$ cat config.mk
export PLATFORM = ihp-sg13g2
export DESIGN_NAME = onehot_to_binary_stream
export DESIGN_NICKNAME = d
export VERILOG_FILES = /design/src/rtl/onehot_to_binary_stream.sv
export SDC_FILE = /design/constraint.sdc
export NUM_CORES = 1
export LEC_CHECK = 0
export ABC_AREA = 1
export BUFFER_PORTS_ARGS = -buffer_cell sg13g2_buf_1
export CORE_MARGIN = 20
export CORE_UTILIZATION = 49
export CTS_CLUSTER_DIAMETER = 50
export DETAILED_ROUTE_END_ITERATION = 6
export PLACE_DENSITY = 0.86
export SKIP_CTS_REPAIR_TIMING = 1
export SYNTH_ARGS = -nofsm -noshare
export SYNTH_HDL_FRONTEND = slang
export SYNTH_SLANG_ARGS = --single-unit
$ cat constraint.sdc
create_clock -name clk_i -period 1.2 [get_ports clk_i]
set_clock_uncertainty 0.15 [all_clocks]
set_input_delay 0.12 -clock clk_i [delete_from_list [all_inputs] [get_ports clk_i]]
set_output_delay 0.12 -clock clk_i [all_outputs]
set_load 0.05 [all_outputs]
$ cat src/rtl/onehot_to_binary_stream.sv
// Two-stage valid/ready one-hot to binary decoder that flags all-zero and multi-hot words.
// Define ONEHOT_TO_BINARY_STREAM_ERR_CNT_EN to build the saturating malformed-word counter.
module onehot_to_binary_stream #(
  parameter int ONE_HOT_W = 16,
  parameter int BIN_W     = $clog2(ONE_HOT_W)
) (
  input  logic                 clk_i,
  input  logic                 rst_i,
  input  logic                 valid_i,
  output logic                 ready_o,
  input  logic [ONE_HOT_W-1:0] one_hot_i,
  output logic                 valid_o,
  input  logic                 ready_i,
  output logic [BIN_W-1:0]     bin_o,
  output logic                 err_zero_o,
  output logic                 err_multi_o,
  output logic [15:0]          err_cnt_o
);

  localparam int CNT_W = $clog2(ONE_HOT_W + 1);

  logic                 s1_valid;
  logic [ONE_HOT_W-1:0] s1_word;
  logic                 s1_zero;
  logic                 s1_multi;

  logic                 s2_valid;
  logic [BIN_W-1:0]     s2_bin;
  logic                 s2_zero;
  logic                 s2_multi;

  logic                 s2_load;
  logic                 out_fire;
  logic [CNT_W-1:0]     pop_cnt;
  logic [BIN_W-1:0]     enc_bin;

  assign out_fire = s2_valid && ready_i;
  assign s2_load  = !s2_valid || ready_i;
  assign ready_o  = !s1_valid || s2_load;

  always_comb begin
    pop_cnt = '0;
    for (int i = 0; i < ONE_HOT_W; i++) begin
      pop_cnt = pop_cnt + CNT_W'(one_hot_i[i]);
    end
  end

  // Scan from the top down so the lowest set bit wins; a zero word encodes to 0.
  always_comb begin
    enc_bin = '0;
    for (int i = ONE_HOT_W - 1; i >= 0; i--) begin
      if (s1_word[i]) begin
        enc_bin = BIN_W'(i);
      end
    end
  end

  always_ff @(posedge clk_i) begin
    if (rst_i) begin
      s1_valid <= 1'b0;
      s1_word  <= '0;
      s1_zero  <= 1'b0;
      s1_multi <= 1'b0;
    end else if (ready_o) begin
      s1_valid <= valid_i;
      if (valid_i) begin
        s1_word  <= one_hot_i;
        s1_zero  <= (pop_cnt == '0);
        s1_multi <= (pop_cnt >= CNT_W'(2));
      end
    end
  end

  always_ff @(posedge clk_i) begin
    if (rst_i) begin
      s2_valid <= 1'b0;
      s2_bin   <= '0;
      s2_zero  <= 1'b0;
      s2_multi <= 1'b0;
    end else if (s2_load) begin
      s2_valid <= s1_valid;
      if (s1_valid) begin
        s2_bin   <= enc_bin;
        s2_zero  <= s1_zero;
        s2_multi <= s1_multi;
      end
    end
  end

  assign valid_o     = s2_valid;
  assign bin_o       = s2_bin;
  assign err_zero_o  = s2_zero;
  assign err_multi_o = s2_multi;

`ifdef ONEHOT_TO_BINARY_STREAM_ERR_CNT_EN
  logic [15:0] err_cnt;

  // Counts errored words as they leave, holding at all-ones instead of wrapping.
  always_ff @(posedge clk_i) begin
    if (rst_i) begin
      err_cnt <= '0;
    end else if (out_fire && (s2_zero || s2_multi) && (err_cnt != 16'hFFFF)) begin
      err_cnt <= err_cnt + 16'd1;
    end
  end

  assign err_cnt_o = err_cnt;
`else
  logic unused_fire;
  assign unused_fire = out_fire;
  assign err_cnt_o   = 16'h0000;
`endif

endmodule

==> results of run 1 <==
-- cells by family (layout without fill, tap and decap cells) --
family	count (synthesis)	after routing	share of synthesized area (%)
other	2	42	0.507
buffers and inverters	51	111	11.1
and+or+nand+nor	86	86	25.6
xor gates and xnor gates	5	5	2.53
AOI/OAI and AO/OA	50	50	15.8
DFF	26	26	44.5
-- registers in the layout, summed over array words and instances (netlist names) --
name and cells:
s1_word 16, bin_o 4, err_multi_o 1, err_zero_o 1
s1_multi 1, s1_valid 1, s1_zero 1, valid_o 1
-- power by group --
part           internal (mW)  switching (mW)
Sequential              1.23          0.0171
Combinational          0.146           0.257
Clock                  0.159           0.182
-- stage by stage --
stage	worst slack (ns)	power [mW]	std cells	setup TNS (ns)	utilization (%)
floorplan	-0.216	1.53	260	-3.88	-
global placement	-0.281	1.59	297	-0.546	63.0
detailed placement	-0.332	1.60	297	-0.655	63.0
CTS	-0.126	1.94	304	-0.253	64.5
global route	-0.200	2.08	320	-0.737	69.8
finish	-0.0967	1.99	320	-0.234	69.8
-- cell type report --
class | count | share of cell area (%)
clock buffer | 5 | 1.91
clock inverter | 2 | 0.286
inverter | 29 | 4.34
multi-input combinational | 141 | 34.3
sequential | 26 | 33.5
tie | 42 | 8.02
timing repair buffer | 75 | 17.7
-- worst min-delay path, stage by stage --
cell	delay (ns)
sg13g2_buf_2	0.08
sg13g2_o21ai_1	0.09
sg13g2_a21oi_1	0.03
-- synthesized netlist by cell type --
master	number	share of area (%)
sg13g2_a21oi_1	28	8.9
sg13g2_buf_1	22	5.6
sg13g2_dfrbpq_1	26	44
sg13g2_inv_1	29	5.5
sg13g2_nand2_1	31	7.9
sg13g2_nand2_2	8	3.0
sg13g2_nand2b_1	5	1.6
sg13g2_nand2b_2	1	0.51
sg13g2_nand3_1	17	5.4
sg13g2_nand3b_1	2	0.89
sg13g2_nor2_1	13	3.3
sg13g2_nor2_2	2	0.76
sg13g2_nor2b_1	4	1.3
sg13g2_nor3_1	1	0.32
sg13g2_nor4_1	1	0.38
sg13g2_o21ai_1	22	7.0
sg13g2_or2_1	1	0.32
sg13g2_tiehi	1	0.25
sg13g2_tielo	1	0.25
sg13g2_xnor2_1	4	2.0
sg13g2_xor2_1	1	0.51
-- worst paths after layout --
kind	slack, ns	depth (start not counted)	to
worst max-delay path	-0.1	15	s1_zero
worst min-delay path	0.004	3	s1_word[0]
worst max register to register	-0.07	12	bin_o[0]
worst min register to register	0.14	2	err_zero_o
-- routing by layer --
| metal | vias up | share of wire (%) |
|---|---|---|
| Metal1 | 871 | - |
| Metal2 | 712 | 54 |
| Metal3 | 56 | 41 |
| Metal4 | 0 | 5.2 |
| Metal5 | - | 0 |
==> impl_metrics.env, run 1 <==
export IMPL_synth_cell_area_sq_um=2860
export IMPL_drv_fanout=0
export IMPL_fmaxAchievable_ghz=0.771
export IMPL_fill_cells=263
export IMPL_finished_layout_cell_area_sq_um=3800
export IMPL_num_io_pins=44
export IMPL_dpl_hpwl_mm=4.22
export IMPL_cp_required_ns=1.13
export IMPL_hold_slack_ns=0.00434
export IMPL_power_static_leakage_nw=124
export IMPL_synth_seq_area_share_pct=44.5
export IMPL_dr_iter_0_viols=125
export IMPL_dr_wl_metal3_mm=2.45
export IMPL_critical_path_slowest_cell="sg13g2_nand3_1"
export IMPL_holdCritStartpoint="one_hot_i[0]"
export IMPL_cts_inserted_buffers=5
export IMPL_reg2reg_from="s1_word[15]"
export IMPL_clk_insertion_delay_late_ns=0.19
export IMPL_critical_path_max_stage_delay_ns=0.12
export IMPL_cts_htree_levels=2
export IMPL_routed_via_density=5.12
export IMPL_period_needed_ns=1.30
export IMPL_cts_reportedPaths_clkPinSlew_ns=0.05
export IMPL_detail_route_wl_per_cell_microns=18.7
export IMPL_setup_ws_ns=-0.0967
export IMPL_first_global_vias=1484
export IMPL_period_share_pct=108
export IMPL_run_status="finished, violations left"
export IMPL_power_ir_vdd_worst_uv=3130
export IMPL_syn_inst=220
export IMPL_globalRouteTotalUtil_pct=5.49
export IMPL_num_rows=19
export IMPL_worstSetupStartpointType="primary input"
export IMPL_worst_slew_margin_pct=91.1
export IMPL_syn_mean_instance_area_sq_um=13.0
export IMPL_final_hold_viol_count=0
export IMPL_dr_total_vias=1639
export IMPL_groute_layer_metal3_usage_pct=8.35
export IMPL_busiest_layer="Metal2"
export IMPL_rsz_0062_raised_after_global_routing="true"
export IMPL_report_final_setup_viol=3
export IMPL_timing_critical_path_cells="buf_2 -> inv_2 -> nand2_2 -> nand3_1 -> nand3_1 -> buf_1 -> buf_1 -> nand3_1 -> nand3b_1 -> nand2b_1 -> nor2_1 -> nand3_1 -> nor2_2 -> nor2b_1 -> nor2_2"
export IMPL_mostFrequentLayoutCell="sg13g2_buf_1"
export IMPL_gr_usage_metal4_pct=0
export IMPL_wirelength_metal2_mm=3.21
export IMPL_floorplan_die_width_microns=116
export IMPL_globalRoute_totalOverflow=0
export IMPL_numClockSinks=26
export IMPL_cpLargestDelayFamily="simple AND/OR/NAND/NOR gates"
export IMPL_path_buf_inv=4
export IMPL_startpoint="one_hot_i[0]"
export IMPL_design_core_area_sq_um=5450
export IMPL_cp_common_cell="sg13g2_nand3_1"
export IMPL_layout_cells_most_common_list="61 x sg13g2_buf_1, 27 x sg13g2_inv_1, 26 x sg13g2_a21oi_1, 26 x sg13g2_tiehi, 25 x sg13g2_dfrbpq_1"
export IMPL_min_path_type="in2reg"
export IMPL_critPathKind="in2reg"
export IMPL_timing_critical_path_arrival_ns=1.23
export IMPL_synth_ff_latch_count=26
export IMPL_pd_cells_nw_per_um2=523
export IMPL_gp_congestion=0.541
export IMPL_grt_pass1_wl_mm=8.38
export IMPL_insertedDiodeCount=0
export IMPL_max_cap_viol_count=0
export IMPL_dr_pass1_iters=6
export IMPL_antenna_found_initial=0
export IMPL_grt_start_max_net_pins=9
export IMPL_io_buffer_count=27
export IMPL_postPlaceCellArea_sq_um=3430
export IMPL_cp_max_fo=3
export IMPL_die_h_microns=116
export IMPL_design_die_area_sq_um=13600
export IMPL_layout_area_seq_sq_um=1280
export IMPL_slew_viol_final=0
export IMPL_postRouteWirelength_mm=5.97
export IMPL_worstMarginPinSlew_ns=0.223
export IMPL_tritoncts_clock_tree="done"
export IMPL_ys_types=21
export IMPL_failing_checks="setup timing"
export IMPL_syn2layout_area_growth_pct=32.7
export IMPL_multi_input_area_sq_um=1300
export IMPL_fin_nets=340
export IMPL_post_route_cells_drive_above_1_share_pct=13.4
export IMPL_max_clock_path_buffers=2
export IMPL_clock_tree_root_cell="sg13g2_buf_4"
export IMPL_initial_core_util_pct=52.6
export IMPL_tap_cell_count=0
export IMPL_ant_nets=0
export IMPL_metal4WireLength_microns=310
export IMPL_critPathCaptureType="flop"
export IMPL_route_detailed_drc=0
export IMPL_yosys_warnings=1
export IMPL_grt_use_metal2_pct=14.4
(Power assumes the default switching activity.)
==> run 2: changes to the inputs <==
==> constraint.sdc (replaced) <==
create_clock -name clk_i -period 1.18 [get_ports clk_i]
set_clock_uncertainty 0.15 [all_clocks]
set_input_delay 0.354 -clock clk_i [delete_from_list [all_inputs] [get_ports clk_i]]
set_output_delay 0.354 -clock clk_i [all_outputs]
set_load 0.05 [all_outputs]
==> run 2 against run 1 <==
Net effect:
- the flow still finishes with violations (setup timing)
- die area did not move
- utilization rose by 1.6 points
- critical path depth fell by 1
- clock-buffer cell count rose by 1
- sequential cell count did not move
- sequential share of layout area fell by 0.70 points
- combinational power rose by 2%
- worst setup slack got worse by 0.29 ns
- hold slack improved by 0.14 ns
- clock power rose by 4%
- critical path type unchanged
- largest cell class unchanged
- highest routed layer unchanged
==> impl_metrics.env, run 2 (synthesis gave the netlist of run 1 again) <==
export IMPL_run_status="finished, violations left"
export IMPL_failing_checks="setup timing"
export IMPL_drv_fanout=0
export IMPL_gp_congestion=0.549
export IMPL_tritoncts_clock_tree="done"
export IMPL_mostFrequentLayoutCell="sg13g2_buf_1"
export IMPL_clock_power_share_pct=17.5
export IMPL_max_cap_viol_count=0
export IMPL_post_route_cells_drive_above_1_share_pct=15.2
export IMPL_clock_tree_root_cell="sg13g2_buf_4"
export IMPL_timing_reg2reg_setup_slack_ns=-0.06
export IMPL_timing_critical_path_arrival_ns=1.49
export IMPL_tap_cell_count=0
export IMPL_detail_route_wl_per_cell_microns=18.0
export IMPL_critPathCaptureType="flop"
export IMPL_worstMarginPinSlew_ns=0.218
export IMPL_dr_iter_0_viols=54
export IMPL_pwr_share_comb_pct=20.1
export IMPL_pd_cells_nw_per_um2=523
export IMPL_cp_max_fo=4
export IMPL_layout_cells_most_common_list="60 x sg13g2_buf_1, 28 x sg13g2_a21oi_1, 28 x sg13g2_inv_1"
export IMPL_numClockSinks=26
export IMPL_worst_slew_margin_pct=91.3
export IMPL_route_detailed_drc=0
export IMPL_initial_core_util_pct=52.6
export IMPL_final_cell_count_no_fill=322
export IMPL_design_core_area_sq_um=5450
export IMPL_dr_total_vias=1527
export IMPL_min_path_type="reg2reg"
export IMPL_first_global_vias=1548
export IMPL_postRouteWirelength_mm=5.80
export IMPL_final_core_util_pct=71.4
export IMPL_ant_nets=0
export IMPL_grt_start_max_net_pins=9
export IMPL_antenna_found_initial=0
export IMPL_syn2layout_area_growth_pct=35.8
export IMPL_power_switching_mw=0.458
export IMPL_fill_cells=259
export IMPL_floorplan_die_width_microns=116
export IMPL_cts_reportedPaths_clkPinSlew_ns=0.05
export IMPL_switching_share_pct=22.5
export IMPL_largest_reg_flops=16
export IMPL_num_rows=19
export IMPL_dpl_hpwl_mm=4.46
export IMPL_seq_power_share_pct=62.4
export IMPL_reg2regPathDepth=12
export IMPL_clk_insertion_delay_late_ns=0.19
export IMPL_setup_ws_ns=-0.383
export IMPL_power_ir_vdd_worst_uv=4030
export IMPL_die_h_microns=116
export IMPL_critPathKind="in2reg"
export IMPL_regToRegEndpoint="bin_o[0]"
export IMPL_cell_count_post_placement=309
export IMPL_globalRouteTotalUtil_pct=5.64
export IMPL_startpoint="one_hot_i[13]"
export IMPL_worst_setup_path_endpoint="s1_zero"
export IMPL_worstSetupStartpointType="primary input"
export IMPL_insertedDiodeCount=0
export IMPL_design_die_area_sq_um=13600
export IMPL_routed_via_density=4.74
export IMPL_max_clock_path_buffers=2
export IMPL_num_io_pins=44
export IMPL_io_buffer_count=27
export IMPL_hold_slack_ns=0.145
export IMPL_period_share_pct=132
export IMPL_cts_inserted_buffers=5
export IMPL_p_int_mw=1.58
export IMPL_cp_required_ns=1.11
export IMPL_fin_nets=341
export IMPL_largest_register="s1_word"
export IMPL_grt_pass1_wl_mm=8.79
export IMPL_reg2reg_from="s1_word[15]"
export IMPL_cts_htree_levels=2
export IMPL_dr_pass1_iters=4
export IMPL_period_needed_ns=1.56
export IMPL_globalRoute_totalOverflow=0
export IMPL_final_hold_viol_count=0
export IMPL_fmaxAchievable_ghz=0.640
export IMPL_slew_viol_final=0
export IMPL_report_final_setup_viol=4
export IMPL_power_static_leakage_nw=121
export IMPL_rsz_0062_raised_after_global_routing="true"
run 2: changes by cell type in the layout (fill, tap and decap cells not counted), sizes merged:
cell and change:
buf +5, dlygate4sd3 -3
run 2: metrics by stage:
stage / worst slack [ns] / TNS, ns / power (mW) / instance area (sq um)
2_1_floorplan: -0.330 / -5.85 / 1.56 / 3230
3_3_place_gp: -0.511 / -3.32 / 1.64 / 3590
3_5_place_dp: -0.581 / -4.12 / 1.65 / 3590
4_1_cts: -0.384 / -0.916 / 2.00 / 3680
5_1_grt: -0.467 / -1.17 / 2.12 / 3890
6_report: -0.383 / -0.840 / 2.03 / 3890
run 2: final cells by class:
cell class / instances / area, sq um / area share (%)
clock inverter: 2 / 10.9 / 0.280
clock buffer: 6 / 79.8 / 2.05
sequential: 26 / 1280 / 32.8
timing repair buffer: 76 / 740 / 19.0
multi-input combinational: 141 / 1300 / 33.5
inverter: 29 / 174 / 4.48
tie: 42 / 305 / 7.84
run 2: metal layers:
layer   wire (microns)  up-vias  global-route usage (%)
Metal4             165        0                       0
Metal1               -      871                       -
Metal2            3400      629                    15.3
Metal3            2230       27                    8.17
Metal5               0        -                       0
run 2: worst min-delay path by stage:
stage / start / endpoint / slack (ns) / depth (start not counted)
after global routing: bin_o[1] / bin_o[1] / 0.17 / 2
after floorplan: s1_word[11] / s1_word[11] / 0.13 / 2
after detailed placement: err_zero_o / err_zero_o / 0.14 / 2
final: err_zero_o / err_zero_o / 0.15 / 2
after CTS: err_zero_o / err_zero_o / 0.15 / 2
after global placement: err_zero_o / err_zero_o / 0.13 / 2
run 2: power by group through the flow:
stage | Combinational, mW | Clock (mW) | Sequential (mW)
global placement | 0.358 | 0 | 1.28
detailed placement | 0.367 | 0 | 1.28
floorplan | 0.262 | 0 | 1.30
global route | 0.454 | 0.396 | 1.27
CTS | 0.368 | 0.367 | 1.27
finish | 0.410 | 0.356 | 1.27
run 2: critical path, stage by stage:
cell	delay [ns]
sg13g2_buf_16	0.05
sg13g2_buf_1	0.06
sg13g2_xnor2_1	0.08
sg13g2_nand2b_1	0.08
sg13g2_nand2_2	0.05
sg13g2_xnor2_1	0.13
sg13g2_xor2_1	0.18
sg13g2_nand2b_2	0.13
sg13g2_nand3_1	0.11
sg13g2_nand2_2	0.06
sg13g2_nand2_2	0.06
sg13g2_nor2_2	0.07
sg13g2_nor2b_2	0.04
sg13g2_nor2_2	0.04
==> run 3: changes to the inputs <==
--- a/config.mk
+++ b/config.mk
@@ -7,7 +7,6 @@
 export LEC_CHECK = 0
 export ABC_AREA = 1
 export BUFFER_PORTS_ARGS = -buffer_cell sg13g2_buf_1
-export CORE_MARGIN = 20
 export CORE_UTILIZATION = 49
 export CTS_CLUSTER_DIAMETER = 50
 export DETAILED_ROUTE_END_ITERATION = 6
==> run 3 against run 2 <==
Net effect:
- the run still ends with setup timing unresolved
- combinational power increased by 4%
- critical path depth increased by 2
- via count increased by 7.2%
- non-clock buffer count increased by 5
- die area decreased by 8.4%
- hold slack got worse by 0.00091 ns
- wire length increased by 1.9%
- utilization increased by 1.2 points
- highest routed layer unchanged
==> impl_metrics.env, run 3 (synthesis gave the netlist of run 1 again) <==
export IMPL_placement_setup_worst_slack_ns=-0.614
export IMPL_fmaxAchievable_ghz=0.612
export IMPL_clk_insertion_delay_late_ns=0.19
export IMPL_dpl_hpwl_mm=4.69
export IMPL_antenna_found_initial=0
export IMPL_tap_cell_count=0
export IMPL_ant_nets=0
export IMPL_drv_fanout=0
export IMPL_final_hold_viol_count=0
export IMPL_routed_via_density=5.01
export IMPL_worstMarginPinSlew_ns=0.220
export IMPL_failing_checks="setup timing"
export IMPL_insertedDiodeCount=0
export IMPL_mostFrequentLayoutCell="sg13g2_buf_1"
export IMPL_design_core_area_sq_um=5450
export IMPL_finished_layout_cell_area_sq_um=3960
export IMPL_critPathCaptureType="flop"
export IMPL_gp_congestion=0.559
export IMPL_cp_max_fo=4
export IMPL_num_rows=19
export IMPL_postPlaceCellArea_sq_um=3650
export IMPL_largest_register="s1_word"
export IMPL_tritoncts_clock_tree="done"
export IMPL_final_core_util_pct=72.6
export IMPL_total_power_mw=2.05
export IMPL_cts_htree_levels=2
export IMPL_report_final_setup_viol=4
export IMPL_pd_cells_nw_per_um2=519
export IMPL_cell_count_post_placement=309
export IMPL_multi_input_area_sq_um=1310
export IMPL_critical_path_slowest_cell="sg13g2_nand3_1"
export IMPL_dr_pass1_iters=4
export IMPL_route_detailed_drc=0
export IMPL_post_route_cells_drive_above_1_share_pct=14.4
export IMPL_postRouteWirelength_mm=5.91
export IMPL_numClockSinks=26
export IMPL_max_clock_path_buffers=2
export IMPL_die_h_microns=111
export IMPL_design_die_area_sq_um=12400
export IMPL_num_io_pins=44
export IMPL_layout_cells_most_common_list="69 x sg13g2_buf_1, 28 x sg13g2_a21oi_1, 28 x sg13g2_inv_1"
export IMPL_floorplan_die_width_microns=111
export IMPL_grt_start_max_net_pins=9
export IMPL_worst_slew_margin_pct=91.2
export IMPL_rsz_0062_raised_after_global_routing="true"
export IMPL_worstSetupStartpointType="primary input"
export IMPL_io_buffer_count=27
export IMPL_critPathKind="in2reg"
export IMPL_clock_tree_root_cell="sg13g2_buf_4"
export IMPL_timing_critical_path_arrival_ns=1.56
export IMPL_period_needed_ns=1.63
export IMPL_globalRouteTotalUtil_pct=6.38
export IMPL_initial_core_util_pct=52.6
export IMPL_first_global_vias=1547
export IMPL_largest_reg_flops=16
export IMPL_critical_path_max_stage_delay_ns=0.12
export IMPL_power_ir_vdd_worst_uv=3680
export IMPL_cts_inserted_buffers=5
export IMPL_fin_nets=346
export IMPL_setup_ws_ns=-0.455
export IMPL_power_static_leakage_nw=120
export IMPL_cts_reportedPaths_clkPinSlew_ns=0.05
export IMPL_cp_common_cell="sg13g2_nor2_1"
export IMPL_final_cell_count_no_fill=327
export IMPL_layout_area_seq_sq_um=1280
export IMPL_dr_iter_0_viols=83
export IMPL_syn2layout_area_growth_pct=38.1
export IMPL_dr_total_vias=1637
export IMPL_run_status="finished, violations left"
export IMPL_fill_cells=249
export IMPL_timing_critical_path_cells="buf_16 -> or2_1 -> nand3_1 -> buf_1 -> buf_1 -> o21ai_1 -> nor2_1 -> nand2_1 -> nor2_1 -> nand3b_1 -> nand2b_1 -> nor2_1 -> nand3_1 -> nor2_2 -> nor2b_2 -> nor2_2"
export IMPL_slew_viol_final=0
export IMPL_fin_setup_tns_ns=-0.927
export IMPL_grt_pass1_wl_mm=8.83
export IMPL_max_cap_viol_count=0
export IMPL_min_path_type="reg2reg"
export IMPL_period_share_pct=139
export IMPL_cp_required_ns=1.10
export IMPL_globalRoute_totalOverflow=0
export IMPL_hold_slack_ns=0.144
export IMPL_detail_route_wl_per_cell_microns=18.1
export IMPL_timing_reg2reg_setup_slack_ns=-0.03
-- run 3: layer usage --
metal | vias to the layer above | GRT usage (%) | wire length, microns
Metal1 | 880 | - | -
Metal4 | 0 | 0 | 243
Metal3 | 54 | 9.05 | 2320
Metal2 | 703 | 17.6 | 3350
Metal5 | - | 0 | 0
-- run 3: where the power goes --
group / internal [mW] / switching, mW
combinational: 0.164 / 0.264
clock: 0.171 / 0.184
sequential: 1.25 / 0.0178
total: 1.59 / 0.466
-- run 3: layout make-up --
type	instances	area share [%]
clock buffer	6	2.02
tie	42	7.71
multi-input combinational	141	33.0
clock inverter	2	0.275
timing repair buffer	81	20.2
sequential	26	32.3
inverter	29	4.40
-- run 3: path summary, 6_finish.rpt --
kind                                     from          end  cells past startpoint
worst max-delay path            one_hot_i[13]      s1_zero                     16
worst min-delay path              err_multi_o  err_multi_o                      2
worst max register to register    s1_word[15]     bin_o[0]                     12
worst min register to register    err_multi_o  err_multi_o                      2
-- run 3: critical path: cells and delay by family --
family / cells / cell delay (ns)
AOI/OAI and AO/OA: 1 / 0.06
and+or+nand+nor: 12 / 0.95
buffers and inverters: 3 / 0.21
